<file path="src/rtl/muldiv_sequencer_if.sv">
// Request/result and borrowed-ALU signals of the multiply/divide sequencer.
// The slave modport is the sequencer's view. The master modport is the view of the CPU and the ALU.
interface muldiv_sequencer_if #(
  parameter int WIDTH = 32
);
  logic             start;
  logic             op;
  logic [WIDTH-1:0] a;
  logic [WIDTH-1:0] b;
  logic             busy;
  logic             done;
  logic             div_by_zero;
  logic [WIDTH-1:0] hi;
  logic [WIDTH-1:0] lo;
  logic [WIDTH-1:0] alu_r1;
  logic [WIDTH-1:0] alu_r2;
  logic [3:0]       alu_control;
  logic [WIDTH-1:0] alu_result;

  modport slave (
    input  start, op, a, b, alu_result,
    output busy, done, div_by_zero, hi, lo, alu_r1, alu_r2, alu_control
  );

  modport master (
    output start, op, a, b, alu_result,
    input  busy, done, div_by_zero, hi, lo, alu_r1, alu_r2, alu_control
  );
endinterface

</file>
<file path="src/rtl/muldiv_sequencer.sv">
// Multi-cycle unsigned MULTU/DIVU engine that borrows an external single-cycle ALU for
// its add/subtract steps. Carries and compares are resolved locally, never taken from the ALU.
module muldiv_sequencer #(
  parameter int         WIDTH   = 32,
  parameter logic [3:0] ALU_ADD = 4'b0000,
  parameter logic [3:0] ALU_SUB = 4'b0110
) (
  input  logic              clk,
  input  logic              reset,
  muldiv_sequencer_if.slave bus
);
  localparam int CW = $clog2(WIDTH) + 1;

  typedef enum logic [1:0] {
    S_IDLE = 2'd0,
    S_BUSY = 2'd1,
    S_DONE = 2'd2
  } state_t;

  state_t           r_state;
  state_t           w_state_next;
  logic [WIDTH-1:0] r_hi;
  logic [WIDTH-1:0] r_lo;
  logic [WIDTH-1:0] r_opnd;
  logic             r_op;
  logic             r_dbz;
  logic [CW-1:0]    r_cnt;

  logic             w_accept;
  logic             w_zero_div;
  logic             w_last;
  logic [WIDTH-1:0] w_sum;
  logic             w_carry;
  logic [WIDTH-1:0] w_t;
  logic             w_ge;
  logic             w_busy;
  logic             w_done;
  logic [WIDTH-1:0] w_alu_r1;
  logic [WIDTH-1:0] w_alu_r2;
  logic [3:0]       w_alu_control;

  // A request is taken in IDLE and also in DONE, which allows back-to-back operations.
  assign w_accept   = bus.start && (r_state != S_BUSY);
  assign w_zero_div = bus.op && (bus.b == '0);
  assign w_last     = (r_cnt == '0);

  // Multiply step: the ALU result wraps, so a carry is present exactly when the sum comes out below hi.
  assign w_sum   = r_lo[0] ? bus.alu_result : r_hi;
  assign w_carry = r_lo[0] & (bus.alu_result < r_hi);

  // Divide step: a set hi MSB means the shifted remainder already exceeds any divisor.
  assign w_t  = {r_hi[WIDTH-2:0], r_lo[WIDTH-1]};
  assign w_ge = r_hi[WIDTH-1] | (w_t >= r_opnd);

  always_ff @(posedge clk) begin
    if (reset) begin
      r_state <= S_IDLE;
    end else begin
      r_state <= w_state_next;
    end
  end

  always_comb begin
    w_state_next = r_state;
    case (r_state)
      S_IDLE: begin
        if (bus.start) begin
          w_state_next = w_zero_div ? S_DONE : S_BUSY;
        end
      end
      S_BUSY: begin
        if (w_last) begin
          w_state_next = S_DONE;
        end
      end
      S_DONE: begin
        if (bus.start) begin
          w_state_next = w_zero_div ? S_DONE : S_BUSY;
        end else begin
          w_state_next = S_IDLE;
        end
      end
      default: w_state_next = S_IDLE;
    endcase
  end

  always_comb begin
    w_busy        = 1'b0;
    w_done        = 1'b0;
    w_alu_r1      = '0;
    w_alu_r2      = '0;
    w_alu_control = ALU_ADD;
    case (r_state)
      S_BUSY: begin
        w_busy   = 1'b1;
        w_alu_r2 = r_opnd;
        if (r_op) begin
          w_alu_r1      = w_t;
          w_alu_control = ALU_SUB;
        end else begin
          w_alu_r1      = r_hi;
          w_alu_control = ALU_ADD;
        end
      end
      S_DONE:  w_done = 1'b1;
      default: ;
    endcase
  end

  always_ff @(posedge clk) begin
    if (reset) begin
      r_hi   <= '0;
      r_lo   <= '0;
      r_opnd <= '0;
      r_op   <= 1'b0;
      r_dbz  <= 1'b0;
      r_cnt  <= '0;
    end else if (w_accept) begin
      r_op  <= bus.op;
      r_cnt <= CW'(WIDTH - 1);
      r_dbz <= w_zero_div;
      if (!bus.op) begin
        r_hi   <= '0;
        r_lo   <= bus.b;
        r_opnd <= bus.a;
      end else if (w_zero_div) begin
        r_hi   <= bus.a;
        r_lo   <= '1;
        r_opnd <= bus.b;
      end else begin
        r_hi   <= '0;
        r_lo   <= bus.a;
        r_opnd <= bus.b;
      end
    end else if (r_state == S_BUSY) begin
      r_cnt <= r_cnt - CW'(1);
      if (!r_op) begin
        {r_hi, r_lo} <= {w_carry, w_sum, r_lo[WIDTH-1:1]};
      end else begin
        r_hi <= w_ge ? bus.alu_result : w_t;
        r_lo <= {r_lo[WIDTH-2:0], w_ge};
      end
    end
  end

  assign bus.busy        = w_busy;
  assign bus.done        = w_done;
  assign bus.div_by_zero = r_dbz;
  assign bus.hi          = r_hi;
  assign bus.lo          = r_lo;
  assign bus.alu_r1      = w_alu_r1;
  assign bus.alu_r2      = w_alu_r2;
  assign bus.alu_control = w_alu_control;
endmodule
</file>
<file path="src/flat_wrapper.sv">
// flat-port wrapper written by rule: the top's interface ports become plain ports
module muldiv_sequencer_flat 
#(
  parameter int         WIDTH   = 32,
  parameter logic [3:0] ALU_ADD = 4'b0000,
  parameter logic [3:0] ALU_SUB = 4'b0110
)
  (clk, reset, bus_start, bus_op, bus_a, bus_b, bus_alu_result, bus_busy, bus_done, bus_div_by_zero, bus_hi, bus_lo, bus_alu_r1, bus_alu_r2, bus_alu_control);
  muldiv_sequencer_if #(.WIDTH(WIDTH)) bus_i ();
  input  logic clk;
  input  logic reset;
  input wire logic [$bits(bus_i.start)-1:0] bus_start;
  input wire logic [$bits(bus_i.op)-1:0] bus_op;
  input wire logic [$bits(bus_i.a)-1:0] bus_a;
  input wire logic [$bits(bus_i.b)-1:0] bus_b;
  input wire logic [$bits(bus_i.alu_result)-1:0] bus_alu_result;
  output wire logic [$bits(bus_i.busy)-1:0] bus_busy;
  output wire logic [$bits(bus_i.done)-1:0] bus_done;
  output wire logic [$bits(bus_i.div_by_zero)-1:0] bus_div_by_zero;
  output wire logic [$bits(bus_i.hi)-1:0] bus_hi;
  output wire logic [$bits(bus_i.lo)-1:0] bus_lo;
  output wire logic [$bits(bus_i.alu_r1)-1:0] bus_alu_r1;
  output wire logic [$bits(bus_i.alu_r2)-1:0] bus_alu_r2;
  output wire logic [$bits(bus_i.alu_control)-1:0] bus_alu_control;
  assign bus_i.start = bus_start;
  assign bus_i.op = bus_op;
  assign bus_i.a = bus_a;
  assign bus_i.b = bus_b;
  assign bus_i.alu_result = bus_alu_result;
  assign bus_busy = bus_i.busy;
  assign bus_done = bus_i.done;
  assign bus_div_by_zero = bus_i.div_by_zero;
  assign bus_hi = bus_i.hi;
  assign bus_lo = bus_i.lo;
  assign bus_alu_r1 = bus_i.alu_r1;
  assign bus_alu_r2 = bus_i.alu_r2;
  assign bus_alu_control = bus_i.alu_control;
  muldiv_sequencer #(.WIDTH(WIDTH), .ALU_ADD(ALU_ADD), .ALU_SUB(ALU_SUB)) u_core (.clk(clk), .reset(reset), .bus(bus_i));
endmodule
</file>
<file path="config.mk">
export PLATFORM = asap7
export DESIGN_NAME = muldiv_sequencer_flat
export DESIGN_NICKNAME = d
export VERILOG_FILES = /design/src/rtl/muldiv_sequencer_if.sv /design/src/rtl/muldiv_sequencer.sv /design/src/flat_wrapper.sv
export SDC_FILE = /design/constraint.sdc
export NUM_CORES = 1
export LEC_CHECK = 0
export BUFFER_PORTS_ARGS = -buffer_cell BUFx2_ASAP7_75t_R
export CORE_ASPECT_RATIO = 0.8
export CORE_UTILIZATION = 42
export CORNER = TC
export CTS_BUF_LIST = BUFx8_ASAP7_75t_R
export CTS_CLUSTER_SIZE = 24
export DETAILED_ROUTE_END_ITERATION = 6
export MAX_ROUTING_LAYER = M5
export PLACE_DENSITY = 0.75
export SYNTH_ARGS = -nofsm -noshare
export SYNTH_HDL_FRONTEND = slang
export SYNTH_SLANG_ARGS = --single-unit
</file>
<file path="constraint.sdc">
# times in ps, capacitances in fF
create_clock -name clk -period 400 [get_ports clk]
set_input_delay 20 -clock clk [delete_from_list [all_inputs] [get_ports clk]]
set_output_delay 20 -clock clk [all_outputs]
set_load 0.5 [all_outputs]
</file>
==> impl_metrics.ini, run 1 <==
[outcome]
run_status = finished clean

[global_route]
top_usage_layer = M2
pin_count_of_the_biggest_net_entering_global_routing = 86
globalRouteOverflowTotal = 0
first_pass_grt_wire_length_microns = 6740
grt_pass1_vias = 11700
use_m2 = 0.325
gr-usage-m4 = 0.0359
grt_util_m3 = 0.240
grt_use_total = 0.169

[route]
post_drt_wl_per_cell_microns = 2.99
drt-pass1-iter-count = 4
detail_route.wirelength.m2_microns = 1650
antenna_violating_nets_post_route = 0
wl_microns = 4590
m4_length_microns = 688
drt-initial-drc-count = 501
routed_via_count = 13500
routed-wl-m3_microns = 2050
post_drt_via_cell_ratio = 8.78
remaining_drc_errors = 0

[power]
combinational_share_of_power = 0.417
cellInternalPower_w = 0.000659
leakage_power_nw = 142
maximum_ir_drop_on_the_vdd_rail_mv = 2.90
power.density_cell_area_nw_per_um2 = 6500
p_switching_w = 0.000362
seq_power_share = 0.380
power.clock.fraction = 0.202
power.switching_fraction = 0.354

[logic_synthesis]
ys_warn_count = 1
synthXorXnorAreaFrac = 0.0373
ys_async_sr_fraction = 0
synth_top_cell_by_area = DFFHQNx1_ASAP7_75t_R
synth.area.top_cells = DFFHQNx1_ASAP7_75t_R (22%), AO21x1_ASAP7_75t_R (11%), OA211x2_ASAP7_75t_R (7.5%)
synth_sequential_area_ratio = 0.222
synth_top_area_share = 0.222
synth_simple_gate_area_share = 0.244
synth-adder-area-share = 0.00471
synthesis.area_sq_um = 139
synth_instances = 1243
dominant_combinational_cell_family_by_area_after_synthesis = compound AO/OA/AOI/OAI gates
synthesis.area_per_instance_sq_um = 0.112
synth.ff_latch_count = 106
synth.distinct_cells = 40
prevailing_post_synth_register_cell = DFFHQNx1_ASAP7_75t_R
compound_gate_portion_of_the_synthesized_area = 0.382

[critical_path]
timing.critical_path.slowest_stage_cell = DFFHQNx1_ASAP7_75t_R
worst_path_maximum_fanout = 49
critical_path.startpoint_type = flop
timing.critical_path.arrival_ps = 447
crit_type = flop to flop
cp_data_required_time_ps = 454
critical_path.most_common_cell = OR3x1_ASAP7_75t_R
cp_max_stage_delay_ps = 69
worstPathCellList = XNOR2x2 > OA21x2 > AO222x2 > OA211x2 > OR3x1 > OA31x2 > BUFx10 > AND4x1 > OR3x1
endpoint_kind = flop

[floorplan]
initial_core_util = 0.423
core-area_sq_um = 329
placement_rows = 60
die_width_microns = 22.4
io_pins = 235
chipHeight_microns = 18.3
fp.dieArea_sq_um = 409

[finish]
num-fill-cells = 1807
share_of_final_layout_standard_cells_stronger_than_drive_strength_1 = 0.460
design.final.nets = 1511
final_common_cell = BUFx2_ASAP7_75t_R
antenna_cells_inserted = 0
layout-area-overhead-vs-synth_pct = 12.8
layout_common_cells = BUFx2_ASAP7_75t_R (232), AO21x1_ASAP7_75t_R (170), INVx1_ASAP7_75t_R (108), DFFHQNx1_ASAP7_75t_R (103), AND2x2_ASAP7_75t_R (102)

[timing]
final_hold_viol_count = 0
clock_skew_ps = 4.43
timing.slew.headroom = 0.431
post-route-min-period_ps = 393
report.final.slew_viol_count = 0
layout_setup_ws_ps = 7.05
max_freq_mhz = 2540
timing.setup.tns_ps = 0
tightest_pin_transition_ps = 182
finalCritPeriodShare = 0.982
finalSetupViolations = 0
rsz0062_at_grt = false

[place]
dp.final_hpwl_microns = 3400
gp_congestion = 0.662
dp_slack_ps = 21.1
io_buffers = 232

[cts]
cts_hold_buffers = 0
clk_path_buf_depth = 2
worst_skew_pair.late_latency_ps = 59
tritoncts_clock_tree = done
cts.sink_count = 106
clk_pin_slew_ps = 21
cts_buffers = 9
htree_depth = 3
clk_root_buffer_cell = BUFx8_ASAP7_75t_R

[flow_run]
drv_cap = 0

[hold_path]
timing.hold.worst.class = input pin to flop
[power groups by stage]
stage               clock network, W  registers (W)  logic, W
floorplan                          0       0.000390  0.000339
global placement                   0       0.000399  0.000418
detailed placement                 0       0.000400  0.000420
CTS                         0.000206       0.000388  0.000422
global route                0.000213       0.000391  0.000443
finish                      0.000207       0.000388  0.000426
[stage by stage]
stage / util / cell area [sq um] / hold WS [ps] / cells / total power, W
final: 0.477 / 157 / 7.08 / 1536 / 0.00102
after global routing: 0.477 / 157 / 5.20 / 1536 / 0.00105
after global placement: 0.470 / 155 / 65.1 / 1518 / 0.000817
after floorplan: - / 139 / 41.7 / 1244 / 0.000728
after detailed placement: 0.470 / 155 / 66.7 / 1518 / 0.000820
after CTS: 0.477 / 157 / 5.74 / 1534 / 0.00102
[Yosys cell counts (all sizes together), types with 5 or more instances]
library cell and n:
BUF 126, OR2 6, NAND3 17, NOR2 52
OR3 56, AO22 18, AO32 18, XOR2 21
AND3 57, OR4 7, NAND2 61, INV 121
AOI21 7, AO21 170, AO221 69, AND4 9
XNOR2 11, AND2 102, AOI22 8, OA21 88
MAJ 5, DFFHQN 106, OA211 89
[worst paths after layout]
| check | endpoint | from | slack [ps] | cells after the start |
|---|---|---|---|---|
| setup reg to reg | u_core.bus.hi[31]$_SDFFE_PP0P_ | u_core.r_opnd[18]$_SDFFE_PP0P_ | 7 | 9 |
| setup / recovery | u_core.bus.hi[31]$_SDFFE_PP0P_ | u_core.r_opnd[18]$_SDFFE_PP0P_ | 7 | 9 |
| hold reg to reg | u_core.r_cnt[5]$_SDFFE_PP0P_ | u_core.r_cnt[5]$_SDFFE_PP0P_ | 70 | 1 |
| hold / removal | u_core.bus.hi[3]$_SDFFE_PP0P_ | bus_alu_result[3] | 7 | 3 |
[registers in the layout, summed over array words and instances, names as in the netlist]
signal                  cells
u_core.bus.div_by_zero      1
u_core.bus.hi              32
u_core.bus.lo              32
u_core.r_cnt                6
u_core.r_op                 1
u_core.r_opnd              32
u_core.r_state              2
[layout make-up]
| class | count | area (sq um) | share of cell area |
|---|---|---|---|
| multi-input cells | 889 | 93.2 | 0.594 |
| flip-flops and latches | 106 | 31.0 | 0.197 |
| repair buffers | 282 | 21.6 | 0.138 |
| inverters | 121 | 5.51 | 0.0351 |
| well taps | 120 | 3.50 | 0.0223 |
| clock buffers | 10 | 1.75 | 0.0111 |
| clock inverters | 6 | 0.394 | 0.00251 |
| tie cells | 2 | 0.0875 | 0.000557 |
[routing by layer]
metal,up-vias,part of all wire
M7,-,0
M6,0,0
M5,0,0.042
M4,172,0.15
M3,1317,0.45
M2,7213,0.36
M1,4786,-
[cell families (layout without fill, tap and decap cells)]
group,count (synthesis),in the layout
AOI/OAI and AO/OA,481,481
and+or+nand+nor,371,371
buffers and inverters,247,419
DFF,106,106
xor gates and xnor gates,32,32
adders and majority gates,5,5
other,1,2
[critical path: cells and delay by family (launching register included)]
kind                      cells  cell delay, ps
xor gates and xnor gates      1              41
and+or+nand+nor               3              96
AOI/OAI and AO/OA             4             125
DFF                           1              69
buffers and inverters         1              31
[repair_timing]
item,4_1_cts,5_1_grt
resized for setup,0,6
endpoints found under the setup margin,0,24
setup buffers,0,2
(Power assumes the default switching activity.)
==> inputs of run 2 (changes only) <==
--- a/config.mk
+++ b/config.mk
@@ -5,15 +5,15 @@
 export SDC_FILE = /design/constraint.sdc
 export NUM_CORES = 1
 export LEC_CHECK = 0
+export ABC_AREA = 1
 export BUFFER_PORTS_ARGS = -buffer_cell BUFx2_ASAP7_75t_R
-export CORE_ASPECT_RATIO = 0.8
-export CORE_UTILIZATION = 42
+export CORE_UTILIZATION = 59
 export CORNER = TC
 export CTS_BUF_LIST = BUFx8_ASAP7_75t_R
 export CTS_CLUSTER_SIZE = 24
 export DETAILED_ROUTE_END_ITERATION = 6
 export MAX_ROUTING_LAYER = M5
-export PLACE_DENSITY = 0.75
+export PLACE_DENSITY = 0.95
 export SYNTH_ARGS = -nofsm -noshare
 export SYNTH_HDL_FRONTEND = slang
 export SYNTH_SLANG_ARGS = --single-unit
==> run 2 against run 1 <==
The run now ends with max-slew violations unresolved. Maximum frequency increased by 5.3%. Clock skew increased by 0.49 ps. Setup slack improved by 20 ps. Die area decreased by 17%. Flip-flop and latch count unchanged. Register-to-register slack improved by 20 ps. Area after synthesis increased by 14%. Critical path depth decreased by 4. Final cell count increased by 13%. Via count increased by 6.6%.
==> impl_metrics.ini, run 2 <==
[power]
leakage_power_nw = 152
cellInternalPower_w = 0.000659
seq_power_share = 0.346
power.density_cell_area_nw_per_um2 = 6430
p_switching_w = 0.000470
maximum_ir_drop_on_the_vdd_rail_mv = 2.50
combinational_share_of_power = 0.470
power.clock.fraction = 0.184
power.switching_fraction = 0.416

[critical_path]
cp_max_stage_delay_ps = 105
cp_data_required_time_ps = 452
worst_r2r_endpoint = u_core.bus.hi[26]$_SDFFE_PP0P_
timing.critical_path.slowest_stage_cell = OA211x2_ASAP7_75t_R
reg2reg_setup_slack_ps = 27
endpoint_kind = flop
timing.critical_path.from = u_core.r_op$_SDFFE_PP0P_
cp_top_family = compound AO/OA/AOI/OAI gates
setup.worst_path.end = u_core.bus.hi[26]$_SDFFE_PP0P_
reg_to_reg_critical_path_startpoint = u_core.r_op$_SDFFE_PP0P_
critical_path.most_common_cell = AOI21x1_ASAP7_75t_R
critical_path.startpoint_type = flop
timing.critical_path.depth = 5
worst_path_maximum_fanout = 125
worst_r2r_path_depth = 5
worstPathCellList = BUFx6f > OA211x2 > AO32x1 > AOI21x1 > AOI21x1
crit_type = flop to flop
worstPathBufferInverterCount = 1
timing.critical_path.arrival_ps = 425

[place]
post_dp_cell_area_sq_um = 172
dp.final_hpwl_microns = 3400
dp_slack_ps = 41.8
gp_congestion = 0.738
io_buffers = 232

[logic_synthesis]
synth.ff_latch_count = 106
synth_top_area_share = 0.194
synthesis.area_sq_um = 159
synth.area.top_cells = DFFHQNx1_ASAP7_75t_R (19%), AOI21x1_ASAP7_75t_R (10%), AO21x1_ASAP7_75t_R (10%)
synth_most_common_cell = AO21x1_ASAP7_75t_R
ys_async_sr_fraction = 0
synth-adder-area-share = 0.00329
synthXorXnorAreaFrac = 0.0429
synth_instances = 1462
prevailing_post_synth_register_cell = DFFHQNx1_ASAP7_75t_R
synth_simple_gate_area_share = 0.254
synthesis.area_per_instance_sq_um = 0.109
dominant_combinational_cell_family_by_area_after_synthesis = compound AO/OA/AOI/OAI gates
ys_warn_count = 1
synth.cells.most_frequent = AO21x1_ASAP7_75t_R (185), INVx1_ASAP7_75t_R (161), NAND2x1_ASAP7_75t_R (157)
compound_gate_portion_of_the_synthesized_area = 0.386
synth.distinct_cells = 40
synth_sequential_area_ratio = 0.194
synth_top_cell_by_area = DFFHQNx1_ASAP7_75t_R

[route]
remaining_drc_errors = 0
drt-pass1-iter-count = 4
routed_via_count = 14400
antenna_violating_nets_post_route = 0
routed-wl-m3_microns = 2160
post_drt_via_cell_ratio = 8.27
wl_microns = 4580
post_drt_wl_per_cell_microns = 2.63
m4_length_microns = 822
detail_route.wirelength.m2_microns = 1330
dr.max_layer_used = M5
drt-initial-drc-count = 349

[timing]
clock_skew_ps = 4.92
finalCritPeriodShare = 0.933
rsz0062_at_grt = false
max_freq_mhz = 2680
timing.slew.headroom = -0.150
finalSetupViolations = 0
post-route-min-period_ps = 373
layout_setup_ws_ps = 26.7
report.final.slew_viol_count = 53
timing.setup.tns_ps = 0
final_hold_viol_count = 0
tightest_pin_transition_ps = 368

[cts]
cts_buffers = 9
clk_path_buf_depth = 2
tritoncts_clock_tree = done
cts.sink_count = 106
clk_root_buffer_cell = BUFx8_ASAP7_75t_R
clk_pin_slew_ps = 23
htree_depth = 3
worst_skew_pair.late_latency_ps = 60

[floorplan]
initial_core_util = 0.601
fp.dieArea_sq_um = 340
die_width_microns = 18.4
chipHeight_microns = 18.4
io_pins = 235
core-area_sq_um = 265
placement_rows = 60

[global_route]
globalRouteOverflowTotal = 0
grt_use_total = 0.206
pin_count_of_the_biggest_net_entering_global_routing = 126
first_pass_grt_wire_length_microns = 6870
grt_pass1_vias = 13000

[finish]
layout-area-overhead-vs-synth_pct = 10.1
final_common_cell = BUFx2_ASAP7_75t_R
finish.instance_area_sq_um = 176
post-route-util = 0.662
design.final.nets = 1715
share_of_final_layout_standard_cells_stronger_than_drive_strength_1 = 0.326
antenna_cells_inserted = 0
layout_common_cells = BUFx2_ASAP7_75t_R (246), AO21x1_ASAP7_75t_R (185), INVx1_ASAP7_75t_R (161), NAND2x1_ASAP7_75t_R (157), AOI21x1_ASAP7_75t_R (141)

[outcome]
run_status = complete, but fails checks
failed_checks = max-slew violations

[hold_path]
timing.hold.worst.class = input pin to flop
min_path_cells = 4

[flow_run]
drv_cap = 0
-- run 2: cell count changes after synthesis, sizes merged, moves of 19 or more --
cell   before  now
INV       121  183
AOI21       7  141
OAI21       2   37
NOR2       52  100
AND2      102   49
OA211      89   22
AND3       57   76
OR3        56   11
AO221      69    1
NAND2      61  161
-- run 2: cell families (layout without fill, tap and decap cells) --
kind of cell	after synthesis	in the layout
adders and majority gates	4	4
AOI/OAI and AO/OA	562	562
DFF	106	106
buffers and inverters	315	472
and+or+nand+nor	432	432
xor gates and xnor gates	42	42
other	1	2
-- run 2: how the worst min path moves through the flow --
stage              start                        endpoint  slack, ps
2_1_floorplan   bus_a[1]   u_core.bus.hi[1]$_SDFFE_PP0P_         29
3_3_place_gp    bus_a[0]   u_core.bus.hi[0]$_SDFFE_PP0P_         51
3_5_place_dp   bus_b[11]  u_core.r_opnd[11]$_SDFFE_PP0P_         51
4_1_cts        bus_a[26]  u_core.bus.lo[26]$_SDFFE_PP0P_        0.3
5_1_grt        bus_a[26]  u_core.bus.lo[26]$_SDFFE_PP0P_        0.2
6_report        bus_a[7]   u_core.bus.lo[7]$_SDFFE_PP0P_        0.9
-- run 2: power by group through the flow --
stage	combinational [W]	clock [W]	sequential [W]
floorplan	0.000452	0	0.000385
global placement	0.000512	0	0.000401
detailed placement	0.000519	0	0.000402
CTS	0.000524	0.000204	0.000390
global route	0.000548	0.000213	0.000391
finish	0.000531	0.000208	0.000390
-- run 2: timing repair --
| item | 4_1_cts | 5_1_grt |
|---|---|---|
| setup buffers | 0 | 0 |
| gates resized for setup | 0 | 0 |
| endpoints found under the hold margin | 14 | 0 |
| hold buffers | 14 | 0 |
| setup endpoints to repair | 0 | 0 |
-- run 2: per-layer routing --
layer / vias to the layer above / global-route usage
M6: 0 / -
M1: 5213 / -
M5: 0 / 0.0602
M7: - / -
M3: 1545 / 0.314
M4: 257 / 0.0542
M2: 7367 / 0.345
-- run 2: cell type report --
class	count	area, sq um
fill	1264	89.6
inverter	183	8.46
clock buffer	9	1.57
clock inverter	7	0.744
timing repair buffer	273	20.8
tie	2	0.0875
multi-input combinational	1040	109
sequential	106	30.9
tap	120	3.50
-- run 2: tightest hold or removal path, delay by kind of cell --
kind,cells,cell delay [ps]
compound gates,2,30
buf+inv,1,17
simple gates,1,10
-- run 2: per-stage QoR --
| stage | std cells | hold WS, ps | total power [W] |
|---|---|---|---|
| global route | 1740 | 0.180 | 0.00115 |
| detailed placement | 1710 | 51.3 | 0.000921 |
| global placement | 1710 | 51.0 | 0.000913 |
| floorplan | 1463 | 28.5 | 0.000837 |
| finish | 1740 | 0.918 | 0.00113 |
| CTS | 1740 | 0.309 | 0.00112 |
==> inputs of run 3 (changes only) <==
--- a/config.mk
+++ b/config.mk
@@ -12,7 +12,6 @@
 export CTS_BUF_LIST = BUFx8_ASAP7_75t_R
 export CTS_CLUSTER_SIZE = 24
 export DETAILED_ROUTE_END_ITERATION = 6
-export MAX_ROUTING_LAYER = M5
 export PLACE_DENSITY = 0.95
 export SYNTH_ARGS = -nofsm -noshare
 export SYNTH_HDL_FRONTEND = slang
==> run 3 against run 2 <==
The flow still finishes with violations (max-slew violations). Maximum frequency shrank 1.5%. First-iteration DRC count grew 14%. Setup slack lost 5.8 ps. Non-clock buffer count is the same. Via count grew 0.47%. Die area is the same. Global-route usage shrank 4.7 points. Clock power is essentially flat. Sequential share of layout area is essentially flat. Critical path depth grew 6. Register-to-register slack lost 6 ps. Critical path type unchanged. Largest cell class unchanged.
==> impl_metrics.ini, run 3 (synthesized netlist as in run 2, its figures left out) <==
[outcome]
run_status = complete, but fails checks
failed_checks = max-slew violations

[route]
post_drt_via_cell_ratio = 8.31
drt-initial-drc-count = 397
post_drt_wl_per_cell_microns = 2.66
remaining_drc_errors = 0
routed-wl-m3_microns = 2190
drt-pass1-iter-count = 4
wl_microns = 4620
detail_route.wirelength.m2_microns = 1280
routed_via_count = 14500
m4_length_microns = 881
antenna_violating_nets_post_route = 0

[floorplan]
placement_rows = 60
core-area_sq_um = 265
chipHeight_microns = 18.4
io_pins = 235
fp.dieArea_sq_um = 340
initial_core_util = 0.601
die_width_microns = 18.4

[place]
dp.final_hpwl_microns = 3450
place_inst = 1710
dp_slack_ps = 39.1
io_buffers = 232
gp_congestion = 0.638
post_dp_cell_area_sq_um = 172

[finish]
layout.area.seq_sq_um = 30.9
layout-area-overhead-vs-synth_pct = 10.1
share_of_final_layout_standard_cells_stronger_than_drive_strength_1 = 0.326
antenna_cells_inserted = 0
num-fill-cells = 1286
finish.instance_area_sq_um = 175
finish.cell_count_without_fillers = 1739
design.final.nets = 1715
layout_common_cells = BUFx2_ASAP7_75t_R (246), AO21x1_ASAP7_75t_R (185), INVx1_ASAP7_75t_R (160), NAND2x1_ASAP7_75t_R (157), AOI21x1_ASAP7_75t_R (141)
final_common_cell = BUFx2_ASAP7_75t_R
multi_input_comb_area_sq_um = 109

[cts]
cts_hold_buffers = 14
clk_root_buffer_cell = BUFx8_ASAP7_75t_R
clk_pin_slew_ps = 21
worst_skew_pair.late_latency_ps = 59
cts-resized-gates = 0
cts.sink_count = 106
post_cts.repair.setup_buffers = 0
tritoncts_clock_tree = done
cts_buffers = 9
htree_depth = 3
clk_path_buf_depth = 2

[critical_path]
cp_top_family = simple AND/OR/NAND/NOR gates
worstPathBufferInverterCount = 1
crit_type = flop to flop
timing.critical_path.depth = 11
cp_max_stage_delay_ps = 80
timing.critical_path.from = u_core.bus.hi[14]$_SDFFE_PP0P_
cp_data_required_time_ps = 451
critical_path.startpoint_type = flop
reg_to_reg_critical_path_startpoint = u_core.bus.hi[14]$_SDFFE_PP0P_
critical_path.most_common_cell = NAND2x1_ASAP7_75t_R
worst_path_maximum_fanout = 22
timing.critical_path.slowest_stage_cell = DFFHQNx1_ASAP7_75t_R
worst_r2r_path_depth = 11
endpoint_kind = flop
timing.critical_path.arrival_ps = 430
worstPathCellList = XNOR2x1 > NAND2x2 > NOR2x1 > NAND2x1 > INVx1 > NAND2x1 > AOI21x1 > NOR2x2 > NAND2x1 > NAND2x1 > AOI21x1

[hold_path]
timing.hold.worst.class = input pin to flop
min_path_cells = 4
min-delay-start = bus_a[26]

[timing]
finalSetupViolations = 0
clock_skew_ps = 5.21
post-route-min-period_ps = 379
layout_setup_ws_ps = 20.9
tightest_pin_transition_ps = 331
report.final.slew_viol_count = 24
timing.setup.tns_ps = 0
finalCritPeriodShare = 0.948
rsz0062_at_grt = false
final_hold_viol_count = 0
max_freq_mhz = 2640
timing.slew.headroom = -0.0350
hold_ws_ps = 1.48

[global_route]
grt_pass1_vias = 13200
globalRouteOverflowTotal = 0
first_pass_grt_wire_length_microns = 6950
grt_use_total = 0.159
pin_count_of_the_biggest_net_entering_global_routing = 126

[power]
power.density_cell_area_nw_per_um2 = 6430
leakage_power_nw = 152
maximum_ir_drop_on_the_vdd_rail_mv = 2.47

[flow_run]
drv_cap = 0
==> run 3: cell types whose count changed in the layout (fill, tap and decap cells not counted), sizes merged <==
cell | before | now
INV | 189 | 188
==> run 3: report_power, final <==
part           switching, W  total, W  internal, W
combinational      0.000310  0.000532     0.000222
clock              0.000121  0.000206    0.0000843
sequential        0.0000383  0.000390     0.000352
==> run 3: cell type report <==
class | instances | share of cell area
tie cells | 2 | 0.000499
multi-input cells | 1040 | 0.624
repair buffers | 273 | 0.118
well taps | 120 | 0.0199
clock inverters | 6 | 0.00407
clock buffers | 9 | 0.00897
flip-flops and latches | 106 | 0.176
inverters | 183 | 0.0482
==> run 3: stage by stage <==
step | total power [W] | utilization
finish | 0.00113 | 0.662
global route | 0.00115 | 0.662
CTS | 0.00112 | 0.662
detailed placement | 0.000922 | 0.650
global placement | 0.000913 | 0.650
floorplan | 0.000837 | -
==> run 3: worst paths after layout <==
| path | end | slack (ps) |
|---|---|---|
| setup reg to reg | u_core.bus.hi[30]$_SDFFE_PP0P_ | 21 |
| setup / recovery | u_core.bus.hi[30]$_SDFFE_PP0P_ | 21 |
| hold / removal | u_core.bus.lo[26]$_SDFFE_PP0P_ | 1 |
| hold reg to reg | u_core.r_cnt[2]$_SDFFE_PP0P_ | 67 |
==> run 3: per-layer routing <==
layer | global-route usage | part of all wire | up-vias
M1 | - | - | 5214
M2 | 0.338 | 0.28 | 7317
M3 | 0.319 | 0.47 | 1634
M4 | 0.0621 | 0.19 | 264
M5 | 0.0580 | 0.056 | 15
M6 | 0 | 0.0013 | 6
M7 | 0 | 0.0017 | -
==> run 3: worst register-to-register path: cells and delay by family, from the launching register on <==
family	cells	stage delay (ps)
xor gates and xnor gates	1	40
AOI/OAI and AO/OA	2	31
buffers and inverters	1	14
DFF	1	80
and+or+nand+nor	7	206
